File: config.mk
export PLATFORM = asap7
export DESIGN_NAME = prog_loader_tlul
export DESIGN_NICKNAME = d
export VERILOG_FILES = /design/src/rtl/tlul_pkg.sv /design/src/rtl/prog_loader_pkg.sv /design/src/rtl/byte_word_packer.sv /design/src/rtl/prog_loader_tlul.sv
export SDC_FILE = /design/constraint.sdc
export NUM_CORES = 1
export LEC_CHECK = 0
export ABC_AREA = 1
export BUFFER_PORTS_ARGS = -buffer_cell BUFx4_ASAP7_75t_R
export CELL_PAD_IN_SITES_DETAIL_PLACEMENT = 2
export CELL_PAD_IN_SITES_GLOBAL_PLACEMENT = 2
export CORE_MARGIN = 1
export CORE_UTILIZATION = 32
export CORNER = BC
export DETAILED_ROUTE_END_ITERATION = 8
export GPL_TIMING_DRIVEN = 0
export PLACE_DENSITY = 0.81
export SLEW_MARGIN = 20
export SYNTH_ARGS = -nofsm -noshare
export SYNTH_HDL_FRONTEND = slang
export SYNTH_SLANG_ARGS = --single-unit
File: constraint.sdc
# times in ps, capacitances in fF
create_clock -name clk_i -period 310 [get_ports clk_i]
set_input_delay 46.5 -clock clk_i [delete_from_list [all_inputs] [get_ports clk_i]]
set_output_delay 46.5 -clock clk_i [all_outputs]
set_load 2 [all_outputs]
File: src/rtl/tlul_pkg.sv
// rtl/tlul_pkg.sv - minimal TL-UL channel types and opcodes used by the loader
package tlul_pkg;

    typedef enum logic [2:0] {
        PutFullData    = 3'h0,
        PutPartialData = 3'h1,
        Get            = 3'h4
    } tl_a_op_e;

    typedef enum logic [2:0] {
        AccessAck     = 3'h0,
        AccessAckData = 3'h1
    } tl_d_op_e;

    typedef struct packed {
        logic        a_valid;
        tl_a_op_e    a_opcode;
        logic [2:0]  a_param;
        logic [1:0]  a_size;
        logic [7:0]  a_source;
        logic [31:0] a_address;
        logic [3:0]  a_mask;
        logic [31:0] a_data;
        logic        d_ready;
    } tl_h2d_t;

    typedef struct packed {
        logic        d_valid;
        tl_d_op_e    d_opcode;
        logic [2:0]  d_param;
        logic [1:0]  d_size;
        logic [7:0]  d_source;
        logic        d_sink;
        logic [31:0] d_data;
        logic        d_error;
        logic        a_ready;
    } tl_d2h_t;

endpackage

File: src/rtl/prog_loader_pkg.sv
// rtl/prog_loader_pkg.sv - loader FSM states and fixed TL-UL request fields
package prog_loader_pkg;

    typedef enum logic [2:0] {
        LEN,
        DATA,
        WRITE,
        WAIT_ACK,
        DONE,
        ERROR
    } state_e;

    localparam int BytesPerWord = 4;

    localparam tlul_pkg::tl_a_op_e TlOpcode = tlul_pkg::PutFullData;
    localparam logic [1:0]         TlSize   = 2'd2;
    localparam logic [3:0]         TlMask   = 4'hF;
    localparam logic [7:0]         TlSource = 8'h00;

endpackage

File: src/rtl/byte_word_packer.sv
// rtl/byte_word_packer.sv - little-endian 4-byte to 32-bit word shift-in
module byte_word_packer
    import prog_loader_pkg::*;
(
    input  logic        clk_i,
    input  logic        rst_i,
    input  logic        byte_valid_i,
    input  logic [7:0]  byte_i,
    output logic [31:0] word_o,
    output logic        word_valid_o
);

    logic [1:0]  cnt_q;
    logic [31:0] word_q;
    logic [31:0] word_d;

    // Bytes enter at the top and drift down, so the first byte ends in bits 7:0.
    // word_o is the completed word in the same cycle as the final byte.
    assign word_d       = {byte_i, word_q[31:8]};
    assign word_o       = word_d;
    assign word_valid_o = byte_valid_i && (cnt_q == 2'(BytesPerWord - 1));

    always_ff @(posedge clk_i) begin
        if (rst_i) begin
            cnt_q  <= '0;
            word_q <= '0;
        end else if (byte_valid_i) begin
            cnt_q  <= cnt_q + 2'd1;
            word_q <= word_d;
        end
    end

endmodule

File: src/rtl/prog_loader_tlul.sv
// rtl/prog_loader_tlul.sv - UART byte stream to instruction memory boot loader over TL-UL
module prog_loader_tlul
    import prog_loader_pkg::*;
#(
    parameter logic [31:0] BaseAddr = 32'h0000_0000,
    parameter int          MemAw    = 12,
    parameter int          MaxWords = 4096
) (
    input  logic                clk_i,
    input  logic                rst_i,
    input  logic                rx_valid_i,
    input  logic [7:0]          rx_byte_i,
    output logic                rx_ready_o,
    output tlul_pkg::tl_h2d_t   tl_o,
    input  tlul_pkg::tl_d2h_t   tl_i,
    output logic                busy_o,
    output logic                done_o,
    output logic                err_o,
    output logic                core_rst_o,
    output logic [MemAw:0]      words_written_o
);

    state_e         state_q;
    logic           a_valid_q;
    logic [31:0]    a_addr_q;
    logic [31:0]    a_data_q;
    logic [MemAw:0] len_q;
    logic [MemAw:0] idx_q;
    logic [MemAw:0] idx_inc;
    logic           byte_acc;
    logic [31:0]    word;
    logic           word_valid;
    logic           unused_tl;

    assign rx_ready_o      = (state_q == LEN) || (state_q == DATA);
    assign byte_acc        = rx_valid_i && rx_ready_o;
    assign busy_o          = (state_q != DONE) && (state_q != ERROR);
    assign done_o          = (state_q == DONE);
    assign err_o           = (state_q == ERROR);
    assign core_rst_o      = (state_q != DONE);
    assign words_written_o = idx_q;
    assign idx_inc         = idx_q + (MemAw + 1)'(1);
    assign unused_tl       = ^tl_i;

    // One packer serves both the length field and the data words; its count wraps every 4 bytes.
    byte_word_packer u_packer (
        .clk_i        (clk_i),
        .rst_i        (rst_i),
        .byte_valid_i (byte_acc),
        .byte_i       (rx_byte_i),
        .word_o       (word),
        .word_valid_o (word_valid)
    );

    always_comb begin
        tl_o           = '0;
        tl_o.a_valid   = a_valid_q;
        tl_o.a_opcode  = TlOpcode;
        tl_o.a_size    = TlSize;
        tl_o.a_source  = TlSource;
        tl_o.a_mask    = TlMask;
        tl_o.a_address = a_addr_q;
        tl_o.a_data    = a_data_q;
        tl_o.d_ready   = 1'b1;
    end

    always_ff @(posedge clk_i) begin
        if (rst_i) begin
            state_q   <= LEN;
            a_valid_q <= 1'b0;
            a_addr_q  <= '0;
            a_data_q  <= '0;
            len_q     <= '0;
            idx_q     <= '0;
        end else begin
            case (state_q)
                LEN: if (word_valid) begin
                    len_q   <= word[MemAw:0];
                    state_q <= (word == '0 || word > 32'(MaxWords)) ? ERROR : DATA;
                end
                DATA: if (word_valid) begin
                    a_valid_q <= 1'b1;
                    a_addr_q  <= BaseAddr + (32'(idx_q) << 2);
                    a_data_q  <= word;
                    state_q   <= WRITE;
                end
                WRITE: if (tl_i.a_ready) begin
                    a_valid_q <= 1'b0;
                    state_q   <= WAIT_ACK;
                end
                // Responses arriving in other states are accepted by d_ready and dropped.
                WAIT_ACK: if (tl_i.d_valid) begin
                    if (tl_i.d_error) begin
                        state_q <= ERROR;
                    end else begin
                        idx_q   <= idx_inc;
                        state_q <= (idx_inc == len_q) ? DONE : DATA;
                    end
                end
                default: ;
            endcase
        end
    end

endmodule

==> impl_metrics.env, run 1 <==
export IMPL_drive_above_1_share_pct=48.3
export IMPL_yosys_warnings=1
export IMPL_slew_headroom_pct=83.9
export IMPL_grt_pass1_wl_mm=2.88
export IMPL_leakage_nw=62.8
export IMPL_finalSetupTns_ps=0
export IMPL_crit_chain="NOR2x2 > NAND2x2 > NOR2x2 > NAND2x2 > NOR2x2 > NAND2x1 > AOI21x1 > NOR2x1 > NOR2x1 > NAND2x1 > OA21x2 > OA21x2"
export IMPL_clkLatencyLatePin_ps=51
export IMPL_critPathSlowestCell="DFFHQNx1"
export IMPL_worstSetupPathType="reg2reg"
export IMPL_n_antenna_cell=0
export IMPL_synth_area_per_cell_um2=0.121
export IMPL_synth_largest_area_cell="DFFHQNx1"
export IMPL_drt_iter0_drc=87
export IMPL_synth_compound_area_share_pct=30.7
export IMPL_synth_most_common_cell="OA21x2"
export IMPL_routedWlPerCell_um=2.14
export IMPL_drv_cap=0
export IMPL_die_w_um=17.2
export IMPL_synthCells=613
export IMPL_fin_nets=802
export IMPL_seq_area_frac_synth_pct=39.9
export IMPL_gp_congestion=0.541
export IMPL_ys_flop_type="DFFHQNx1"
export IMPL_endpoint_kind="flop"
export IMPL_wl_m2_um=711
export IMPL_clockBufferDepth=2
export IMPL_post_cts_setup_buffers=0
export IMPL_first_global_vias=5498
export IMPL_finalSetupViolCount=0
export IMPL_yosys_top_cells_area="DFFHQNx1, OA21x2, BUFx2, INVx1, NAND2x1"
export IMPL_grt_max_degree=18
export IMPL_htreeDepth=3
export IMPL_area_growth_pct=19.7
export IMPL_cpPeakStageDelay_ps=59
export IMPL_synth_comb_area_leader="compound AO/OA/AOI/OAI gates"
export IMPL_hold_violations=0
export IMPL_grt_ovfl_total=0
export IMPL_synth_top_cell_area_share_pct=39.9
export IMPL_highest_layer="M5"
export IMPL_synthArstFlopShare_pct=0
export IMPL_chipHeight_um=17.2
export IMPL_synth_area_um2=73.9
export IMPL_synthXorXnorAreaFrac_pct=1.52
export IMPL_synth_simple_gate_area_share_pct=13.8
export IMPL_netlist_cell_type_count=30
export IMPL_drt_wl_total_mm=1.82
export IMPL_worstSetupStartpointType="flop"
export IMPL_cts_buffers=9
export IMPL_cts_resized=0
export IMPL_critical_path_max_fanout=9
export IMPL_critPathRequiredTime_ps=355
export IMPL_drtAntennaViolNets=0
export IMPL_critPathBufInv=0
export IMPL_wl_m3_um=966
export IMPL_crit_top_cell="NOR2x2"
export IMPL_viasPerCell=6.37
export IMPL_final_util_pct=39.4
export IMPL_rows=55
export IMPL_slew_violations=0
export IMPL_tightestPinTransition_ps=51.6
export IMPL_dr_wl_m4_um=91
export IMPL_cp_top_family="simple AND/OR/NAND/NOR gates"
export IMPL_status="finished clean"
export IMPL_crit_arrival_ps=319
export IMPL_hold_buffers=0
export IMPL_period_needed_ps=274
export IMPL_vias=5439
export IMPL_track_usage_pct=7.58
export IMPL_cts_sinks=101
export IMPL_first_pass_iters=3
export IMPL_io_pins=167
export IMPL_synth_commonest_cells="OA21x2, INVx1, DFFHQNx1, BUFx2, NAND2x1"
export IMPL_synthAdderAreaFrac_pct=0
export IMPL_ys_ff_latch=101
export IMPL_hp_class="in2reg"
export IMPL_root_buffer="BUFx4"
export IMPL_dp_hpwl_mm=1.48
export IMPL_finalCritPeriodShare_pct=88.4
export IMPL_cts_tree="done"
export IMPL_finClkSkew_ps=3.91
export IMPL_ir_drop_mv=3.07
export IMPL_p_per_area_nw_per_um2=10000
export IMPL_path_clk_slew_ps=23
export IMPL_portBuffers=77
export IMPL_max_freq_ghz=3.65
export IMPL_start_util_pct=32.9
export IMPL_die_area_um2=296
export IMPL_core_um2=225
export IMPL_rsz0062_at_grt="false"
export IMPL_remaining_drc_errors=0
metrics by stage:
stage | instances | instance area, um^2 | total power, mW | hold WS (ps) | setup WS [ps]
global placement | 838 | 86.6 | 0.628 | 45.5 | 38.8
detailed placement | 838 | 86.6 | 0.629 | 46.3 | 34.7
CTS | 854 | 88.4 | 0.893 | 6.52 | 38.6
finish | 854 | 88.4 | 0.889 | 7.70 | 36.1
global route | 854 | 88.4 | 0.912 | 5.31 | 26.0
floorplan | 651 | 75.5 | 0.609 | 41.2 | 59.0
final cells by class:
| cell class | count | area (um^2) |
|---|---|---|
| timing repair buffer | 77 | 7.86 |
| sequential | 101 | 29.5 |
| clock inverter | 5 | 0.729 |
| clock buffer | 11 | 1.11 |
| tap | 110 | 3.21 |
| buffer | 72 | 5.35 |
| inverter | 114 | 5.02 |
| tie | 40 | 1.75 |
| fill | 1426 | 136 |
| multi-input combinational | 324 | 34.0 |
routing by layer:
layer	track usage, %	up-vias
M6	0	0
M4	2.57	82
M3	16.8	211
M2	15.4	2998
M1	-	2148
M7	0	-
M5	1.70	0
logic make-up after synthesis:
group                     after synthesis
buffers and inverters                 186
DFF                                   101
other                                   2
and+or+nand+nor                       101
AOI/OAI and AO/OA                     216
xor gates and xnor gates                7
power by group:
part / leakage [nW] / internal (mW) / total [mW] / switching [mW]
sequential: 16.6 / 0.502 / 0.509 / 0.00664
combinational: 45.0 / 0.0474 / 0.101 / 0.0538
clock: 1.24 / 0.0957 / 0.279 / 0.183
total: 62.8 / 0.645 / 0.889 / 0.244
worst register-to-register path: stages, from the launching register on:
cell and delay, ps:
DFFHQNx1 59, NOR2x2 27, NAND2x2 22, NOR2x2 27, NAND2x2 27, NOR2x2 15, NAND2x1 12, AOI21x1 9
NOR2x1 9, NOR2x1 10, NAND2x1 15, OA21x2 20, OA21x2 15
layout by cell type (no fill, tap or decap), types with 3 or more instances in the layout:
cell type and count:
NAND2x1 40, AOI21x1 19, NOR2x2 3, BUFx2 70
XOR2x2 5, OR4x1 4, NAND2x2 3, AND2x2 4
INVx1 112, AO21x1 11, TIELOx1 34, OA211x2 22
OA21x2 152, NOR3x1 4, NOR2x1 20, TIEHIx1 6
DFFHQNx1 101, OAI21x1 11, NAND3x1 7, AND3x1 9
BUFx4 86
sequential cells by signal (all words and copies together) (netlist names):
signal,flops
len_q,13
a_valid_q,1
u_packer.cnt_q,2
a_data_q,32
u_packer.word_q,24
words_written_o,13
state_q,3
a_addr_q,13
final timing paths:
check	from	end	slack, ps	depth (start not counted)
worst max-delay path	words_written_o[1]$_SDFFE_PP0P_	state_q[0]$_SDFFE_PP0P_	36	12
worst min-delay path	rst_i	state_q[2]$_SDFFE_PP0P_	8	2
worst max register to register	words_written_o[1]$_SDFFE_PP0P_	state_q[0]$_SDFFE_PP0P_	36	12
worst min register to register	u_packer.cnt_q[0]$_SDFFE_PP0P_	u_packer.cnt_q[0]$_SDFFE_PP0P_	48	2
Note: power is estimated with default switching activity, not from simulation.
==> run 2: changes to the inputs <==
--- a/config.mk
+++ b/config.mk
@@ -12,9 +12,11 @@
 export CORE_MARGIN = 1
 export CORE_UTILIZATION = 32
 export CORNER = BC
+export CTS_CLUSTER_SIZE = 12
 export DETAILED_ROUTE_END_ITERATION = 8
 export GPL_TIMING_DRIVEN = 0
 export PLACE_DENSITY = 0.81
+export RECOVER_POWER = 50
 export SLEW_MARGIN = 20
 export SYNTH_ARGS = -nofsm -noshare
 export SYNTH_HDL_FRONTEND = slang
==> impl_metrics.env, run 2 (synthesis results as in run 1) <==
export IMPL_path_clk_slew_ps=23
export IMPL_regMostFlops="a_data_q"
export IMPL_vias=5446
export IMPL_wl_m3_um=966
export IMPL_hp_class="in2reg"
export IMPL_fin_nets=802
export IMPL_tightestPinTransition_ps=51.6
export IMPL_grt_pass1_wl_mm=2.88
export IMPL_top_regs="a_data_q x32, u_packer.word_q x24"
export IMPL_portBuffers=77
export IMPL_remaining_drc_errors=0
export IMPL_clockBufferDepth=2
export IMPL_final_cell_mix="OA21x2, INVx1, DFFHQNx1"
export IMPL_endpoint_kind="flop"
export IMPL_cts_tree="done"
export IMPL_post_cts_setup_buffers=0
export IMPL_cpPeakStageDelay_ps=38
export IMPL_crit_chain="BUFx2 > NOR2x2 > NAND2x2 > NOR2x2 > NAND2x2 > NOR2x2 > NAND2x1 > AOI21x1 > NOR2x1 > NOR2x1 > NAND2x1 > OA21x2 > OA21x2"
export IMPL_fillers=1426
export IMPL_grt_max_degree=18
export IMPL_die_area_um2=296
export IMPL_drt_wl_total_mm=1.83
export IMPL_first_pass_iters=3
export IMPL_dr_wl_m4_um=92
export IMPL_cts_buffers=9
export IMPL_rows=55
export IMPL_finalSetupViolCount=0
export IMPL_htreeDepth=3
export IMPL_finClkSkew_ps=3.91
export IMPL_track_usage_pct=7.58
export IMPL_leakage_nw=62.5
export IMPL_routedWlPerCell_um=2.14
export IMPL_cts_resized=0
export IMPL_critPathSlowestCell="DFFHQNx1"
export IMPL_largest_reg_flops=32
export IMPL_worstSetupPathType="reg2reg"
export IMPL_root_buffer="BUFx4"
export IMPL_n_antenna_cell=0
export IMPL_crit_arrival_ps=320
export IMPL_hold_buffers=0
export IMPL_finalCritPeriodShare_pct=88.8
export IMPL_period_needed_ps=275
export IMPL_hold_depth=2
export IMPL_dp_hpwl_mm=1.48
export IMPL_max_freq_ghz=3.63
export IMPL_p_per_area_nw_per_um2=10100
export IMPL_die_w_um=17.2
export IMPL_core_um2=225
export IMPL_ir_drop_mv=3.07
export IMPL_cp_top_family="simple AND/OR/NAND/NOR gates"
export IMPL_start_util_pct=32.9
export IMPL_gp_congestion=0.541
export IMPL_status="finished clean"
export IMPL_viasPerCell=6.38
export IMPL_slew_headroom_pct=83.9
export IMPL_drtAntennaViolNets=0
export IMPL_clkLatencyLatePin_ps=51
export IMPL_grt_ovfl_total=0
export IMPL_r2r_slack_ps=35
export IMPL_p_total_uw=889
export IMPL_highest_layer="M5"
export IMPL_io_pins=167
export IMPL_slew_violations=0
export IMPL_final_common_cell="OA21x2"
export IMPL_critPathRequiredTime_ps=355
export IMPL_finalSetupTns_ps=0
export IMPL_crit_top_cell="NOR2x2"
export IMPL_cts_sinks=101
export IMPL_drive_above_1_share_pct=48.1
export IMPL_r2r_end="state_q[0]$_SDFFE_PP0P_"
export IMPL_worstHoldStart="rst_i"
export IMPL_critPathBufInv=1
export IMPL_final_util_pct=39.4
export IMPL_area_growth_pct=19.6
export IMPL_r2r_worst_path_cells=13
export IMPL_critical_path_max_fanout=9
export IMPL_drv_cap=0
export IMPL_drt_iter0_drc=87
export IMPL_worstSetupStartpointType="flop"
export IMPL_hold_violations=0
export IMPL_hold_end="state_q[2]$_SDFFE_PP0P_"
export IMPL_wl_m2_um=711
export IMPL_stdcell_count=854
export IMPL_first_global_vias=5498
export IMPL_chipHeight_um=17.2
export IMPL_dp_cells=838
export IMPL_reg2reg_from="words_written_o[0]$_SDFFE_PP0P_"
export IMPL_rsz0062_at_grt="false"
==> run 2: worst reg2reg max path, stage delays in order (launching register included) <==
cell,delay (ps)
DFFHQNx1,38
BUFx2,25
NOR2x2,25
NAND2x2,22
NOR2x2,27
NAND2x2,27
NOR2x2,15
NAND2x1,12
AOI21x1,9
NOR2x1,9
NOR2x1,10
NAND2x1,15
OA21x2,20
OA21x2,15
==> run 2: routing by layer <==
metal | global-route usage [%] | up-vias
M2 | 15.4 | 3003
M6 | 0 | 0
M3 | 16.8 | 213
M5 | 1.70 | 0
M1 | - | 2148
M4 | 2.57 | 82
M7 | 0 | -
==> run 2: how the worst max path moves through the flow <==
stage | startpoint | to | slack [ps] | cells after the start
after floorplan | words_written_o[1]$_SDFFE_PP0P_ | state_q[0]$_SDFFE_PP0P_ | 59 | 12
after global placement | words_written_o[1]$_SDFFE_PP0P_ | state_q[0]$_SDFFE_PP0P_ | 39 | 12
after detailed placement | words_written_o[1]$_SDFFE_PP0P_ | state_q[0]$_SDFFE_PP0P_ | 35 | 12
after CTS | words_written_o[1]$_SDFFE_PP0P_ | state_q[0]$_SDFFE_PP0P_ | 39 | 12
after global routing | words_written_o[0]$_SDFFE_PP0P_ | state_q[0]$_SDFFE_PP0P_ | 26 | 13
final | words_written_o[0]$_SDFFE_PP0P_ | state_q[0]$_SDFFE_PP0P_ | 35 | 13
==> run 2: layout make-up <==
class | count | area, um^2 | area share (%)
multi-input cells | 324 | 34.0 | 38.4
clock inverters | 5 | 0.729 | 0.825
inverters | 114 | 5.00 | 5.66
clock buffers | 11 | 1.11 | 1.25
plain buffers | 72 | 5.28 | 5.97
repair buffers | 77 | 7.86 | 8.89
flip-flops and latches | 101 | 29.5 | 33.3
tie cells | 40 | 1.75 | 1.98
well taps | 110 | 3.21 | 3.63
==> run 2: stage by stage <==
stage	hold WS, ps	area (um^2)	worst slack (ps)
floorplan	41.2	75.5	59.0
global placement	45.5	86.6	38.8
detailed placement	46.3	86.6	34.7
CTS	6.52	88.4	38.6
global route	5.31	88.4	25.7
finish	7.65	88.4	34.8
==> run 2: power breakdown <==
group	internal [mW]	switching, mW
clock network	0.0957	0.183
registers	0.502	0.00664
logic	0.0474	0.0538
total	0.645	0.244
==> run 3: changes to the inputs <==
--- a/config.mk
+++ b/config.mk
@@ -9,6 +9,7 @@
 export BUFFER_PORTS_ARGS = -buffer_cell BUFx4_ASAP7_75t_R
 export CELL_PAD_IN_SITES_DETAIL_PLACEMENT = 2
 export CELL_PAD_IN_SITES_GLOBAL_PLACEMENT = 2
+export CORE_ASPECT_RATIO = 0.8
 export CORE_MARGIN = 1
 export CORE_UTILIZATION = 32
 export CORNER = BC
==> impl_metrics.env, run 3 (synthesis results as in run 1) <==
export IMPL_clockBufferDepth=2
export IMPL_finalSetupTns_ps=0
export IMPL_combPwrFrac_pct=11.2
export IMPL_p_clk_share_pct=32.7
export IMPL_final_cell_mix="OA21x2, INVx1, DFFHQNx1"
export IMPL_remaining_drc_errors=0
export IMPL_reg2reg_from="words_written_o[0]$_SDFFE_PP0P_"
export IMPL_root_buffer="BUFx4"
export IMPL_post_cts_setup_buffers=0
export IMPL_cts_buffers=9
export IMPL_largest_reg_flops=32
export IMPL_p_total_uw=907
export IMPL_path_clk_slew_ps=22
export IMPL_hold_violations=0
export IMPL_max_freq_ghz=3.66
export IMPL_r2r_worst_path_cells=13
export IMPL_area_growth_pct=19.4
export IMPL_rows=50
export IMPL_worstSetupStartpointType="flop"
export IMPL_grt_max_degree=17
export IMPL_status="finished clean"
export IMPL_cts_tree="done"
export IMPL_p_seq_share_pct=56.1
export IMPL_hp_class="in2reg"
export IMPL_cp_top_family="simple AND/OR/NAND/NOR gates"
export IMPL_crit_end="state_q[0]$_SDFFE_PP0P_"
export IMPL_drt_wl_total_mm=1.87
export IMPL_track_usage_pct=7.81
export IMPL_drtAntennaViolNets=0
export IMPL_drt_iter0_drc=57
export IMPL_drv_cap=0
export IMPL_r2r_slack_ps=37
export IMPL_die_w_um=19.0
export IMPL_slew_violations=0
export IMPL_endpoint_kind="flop"
export IMPL_slew_headroom_pct=81.5
export IMPL_gp_congestion=0.564
export IMPL_finalSetupViolCount=0
export IMPL_first_pass_iters=3
export IMPL_critical_path_max_fanout=9
export IMPL_finalCritPeriodShare_pct=88.1
export IMPL_cts_sinks=101
export IMPL_startpoint="words_written_o[0]$_SDFFE_PP0P_"
export IMPL_worst_path_stages=13
export IMPL_drive_above_1_share_pct=48.1
export IMPL_power_switching_uw=238
export IMPL_io_pins=167
export IMPL_crit_chain="BUFx2 > NOR2x2 > NAND2x2 > NOR2x2 > NAND2x2 > NOR2x2 > NAND2x1 > AOI21x1 > NOR2x1 > NOR2x1 > NAND2x1 > OA21x2 > OA21x2"
export IMPL_switching_share_pct=26.3
export IMPL_core_um2=229
export IMPL_cts_resized=0
export IMPL_vias=5446
export IMPL_finClkSkew_ps=3.80
export IMPL_rsz0062_at_grt="false"
export IMPL_first_global_vias=5547
export IMPL_tightestPinTransition_ps=59.3
export IMPL_chipHeight_um=15.6
export IMPL_grt_pass1_wl_mm=2.91
export IMPL_final_common_cell="OA21x2"
export IMPL_hold_buffers=0
export IMPL_regMostFlops="a_data_q"
export IMPL_crit_top_cell="NOR2x2"
export IMPL_period_needed_ps=273
export IMPL_crit_arrival_ps=316
export IMPL_critPathRequiredTime_ps=353
export IMPL_viasPerCell=6.45
export IMPL_p_per_area_nw_per_um2=10300
export IMPL_critPathSlowestCell="DFFHQNx1"
export IMPL_final_util_pct=38.5
export IMPL_routedWlPerCell_um=2.21
export IMPL_clkLatencyLatePin_ps=52
export IMPL_top_regs="a_data_q x32, u_packer.word_q x24"
export IMPL_die_area_um2=296
export IMPL_critPathBufInv=1
export IMPL_r2r_end="state_q[0]$_SDFFE_PP0P_"
export IMPL_grt_ovfl_total=0
export IMPL_cpPeakStageDelay_ps=38
export IMPL_n_antenna_cell=0
export IMPL_ir_drop_mv=3.00
export IMPL_start_util_pct=32.3
export IMPL_htreeDepth=3
export IMPL_portBuffers=77
export IMPL_p_int_uw=669
export IMPL_fin_nets=802
export IMPL_leakage_nw=62.7
export IMPL_worstSetupPathType="reg2reg"
export IMPL_dp_hpwl_mm=1.49
==> run 3: changes by cell type in the layout (fill, tap and decap cells not counted), sizes merged <==
cell	before	now
BUF	160	162
INV	118	116
==> run 3: worst min path at each step <==
stage                                               from                        endpoint  slack (ps)  cells past startpoint
after CTS                                          rst_i         state_q[2]$_SDFFE_PP0P_           8                      2
after global routing                               rst_i         state_q[2]$_SDFFE_PP0P_           7                      2
after detailed placement  u_packer.cnt_q[0]$_SDFFE_PP0P_  u_packer.cnt_q[0]$_SDFFE_PP0P_          49                      2
final                                              rst_i         state_q[2]$_SDFFE_PP0P_           9                      2
after global placement    u_packer.cnt_q[0]$_SDFFE_PP0P_  u_packer.cnt_q[0]$_SDFFE_PP0P_          45                      2
after floorplan                                    rst_i         state_q[2]$_SDFFE_PP0P_          41                      1
==> run 3: layout make-up <==
type,count,area (um^2)
Fill cell,1445,141
Timing Repair Buffer,77,7.86
Buffer,72,5.28
Tie cell,40,1.75
Multi-Input combinational cell,324,34.0
Clock inverter,3,0.525
Clock buffer,13,1.46
Tap cell,100,2.92
Inverter,114,5.00
Sequential cell,101,29.5
==> run 3: power by group through the flow <==
stage	combinational, mW	clock, mW	sequential (mW)
2_1_floorplan	0.0813	0	0.528
3_3_place_gp	0.0998	0	0.528
3_5_place_dp	0.101	0	0.529
4_1_cts	0.101	0.300	0.509
5_1_grt	0.107	0.313	0.509
6_report	0.102	0.297	0.509
==> run 3: per-stage QoR <==
step	setup WS, ps	instances	hold WS (ps)	instance area [um^2]
floorplan	59.0	651	41.2	75.5
global placement	42.2	828	45.4	86.3
detailed placement	36.2	828	48.6	86.3
CTS	38.2	844	7.70	88.3
global route	24.0	844	7.38	88.2
finish	36.8	844	9.43	88.2
==> run 3: routing by layer <==
metal,wire length [um],vias to the layer above,track usage (%)
M7,0,-,0
M3,900,231,16.1
M5,60,0,2.04
M6,0,0,0
M4,105,80,2.39
M1,-,2148,-
M2,800,2987,17.4
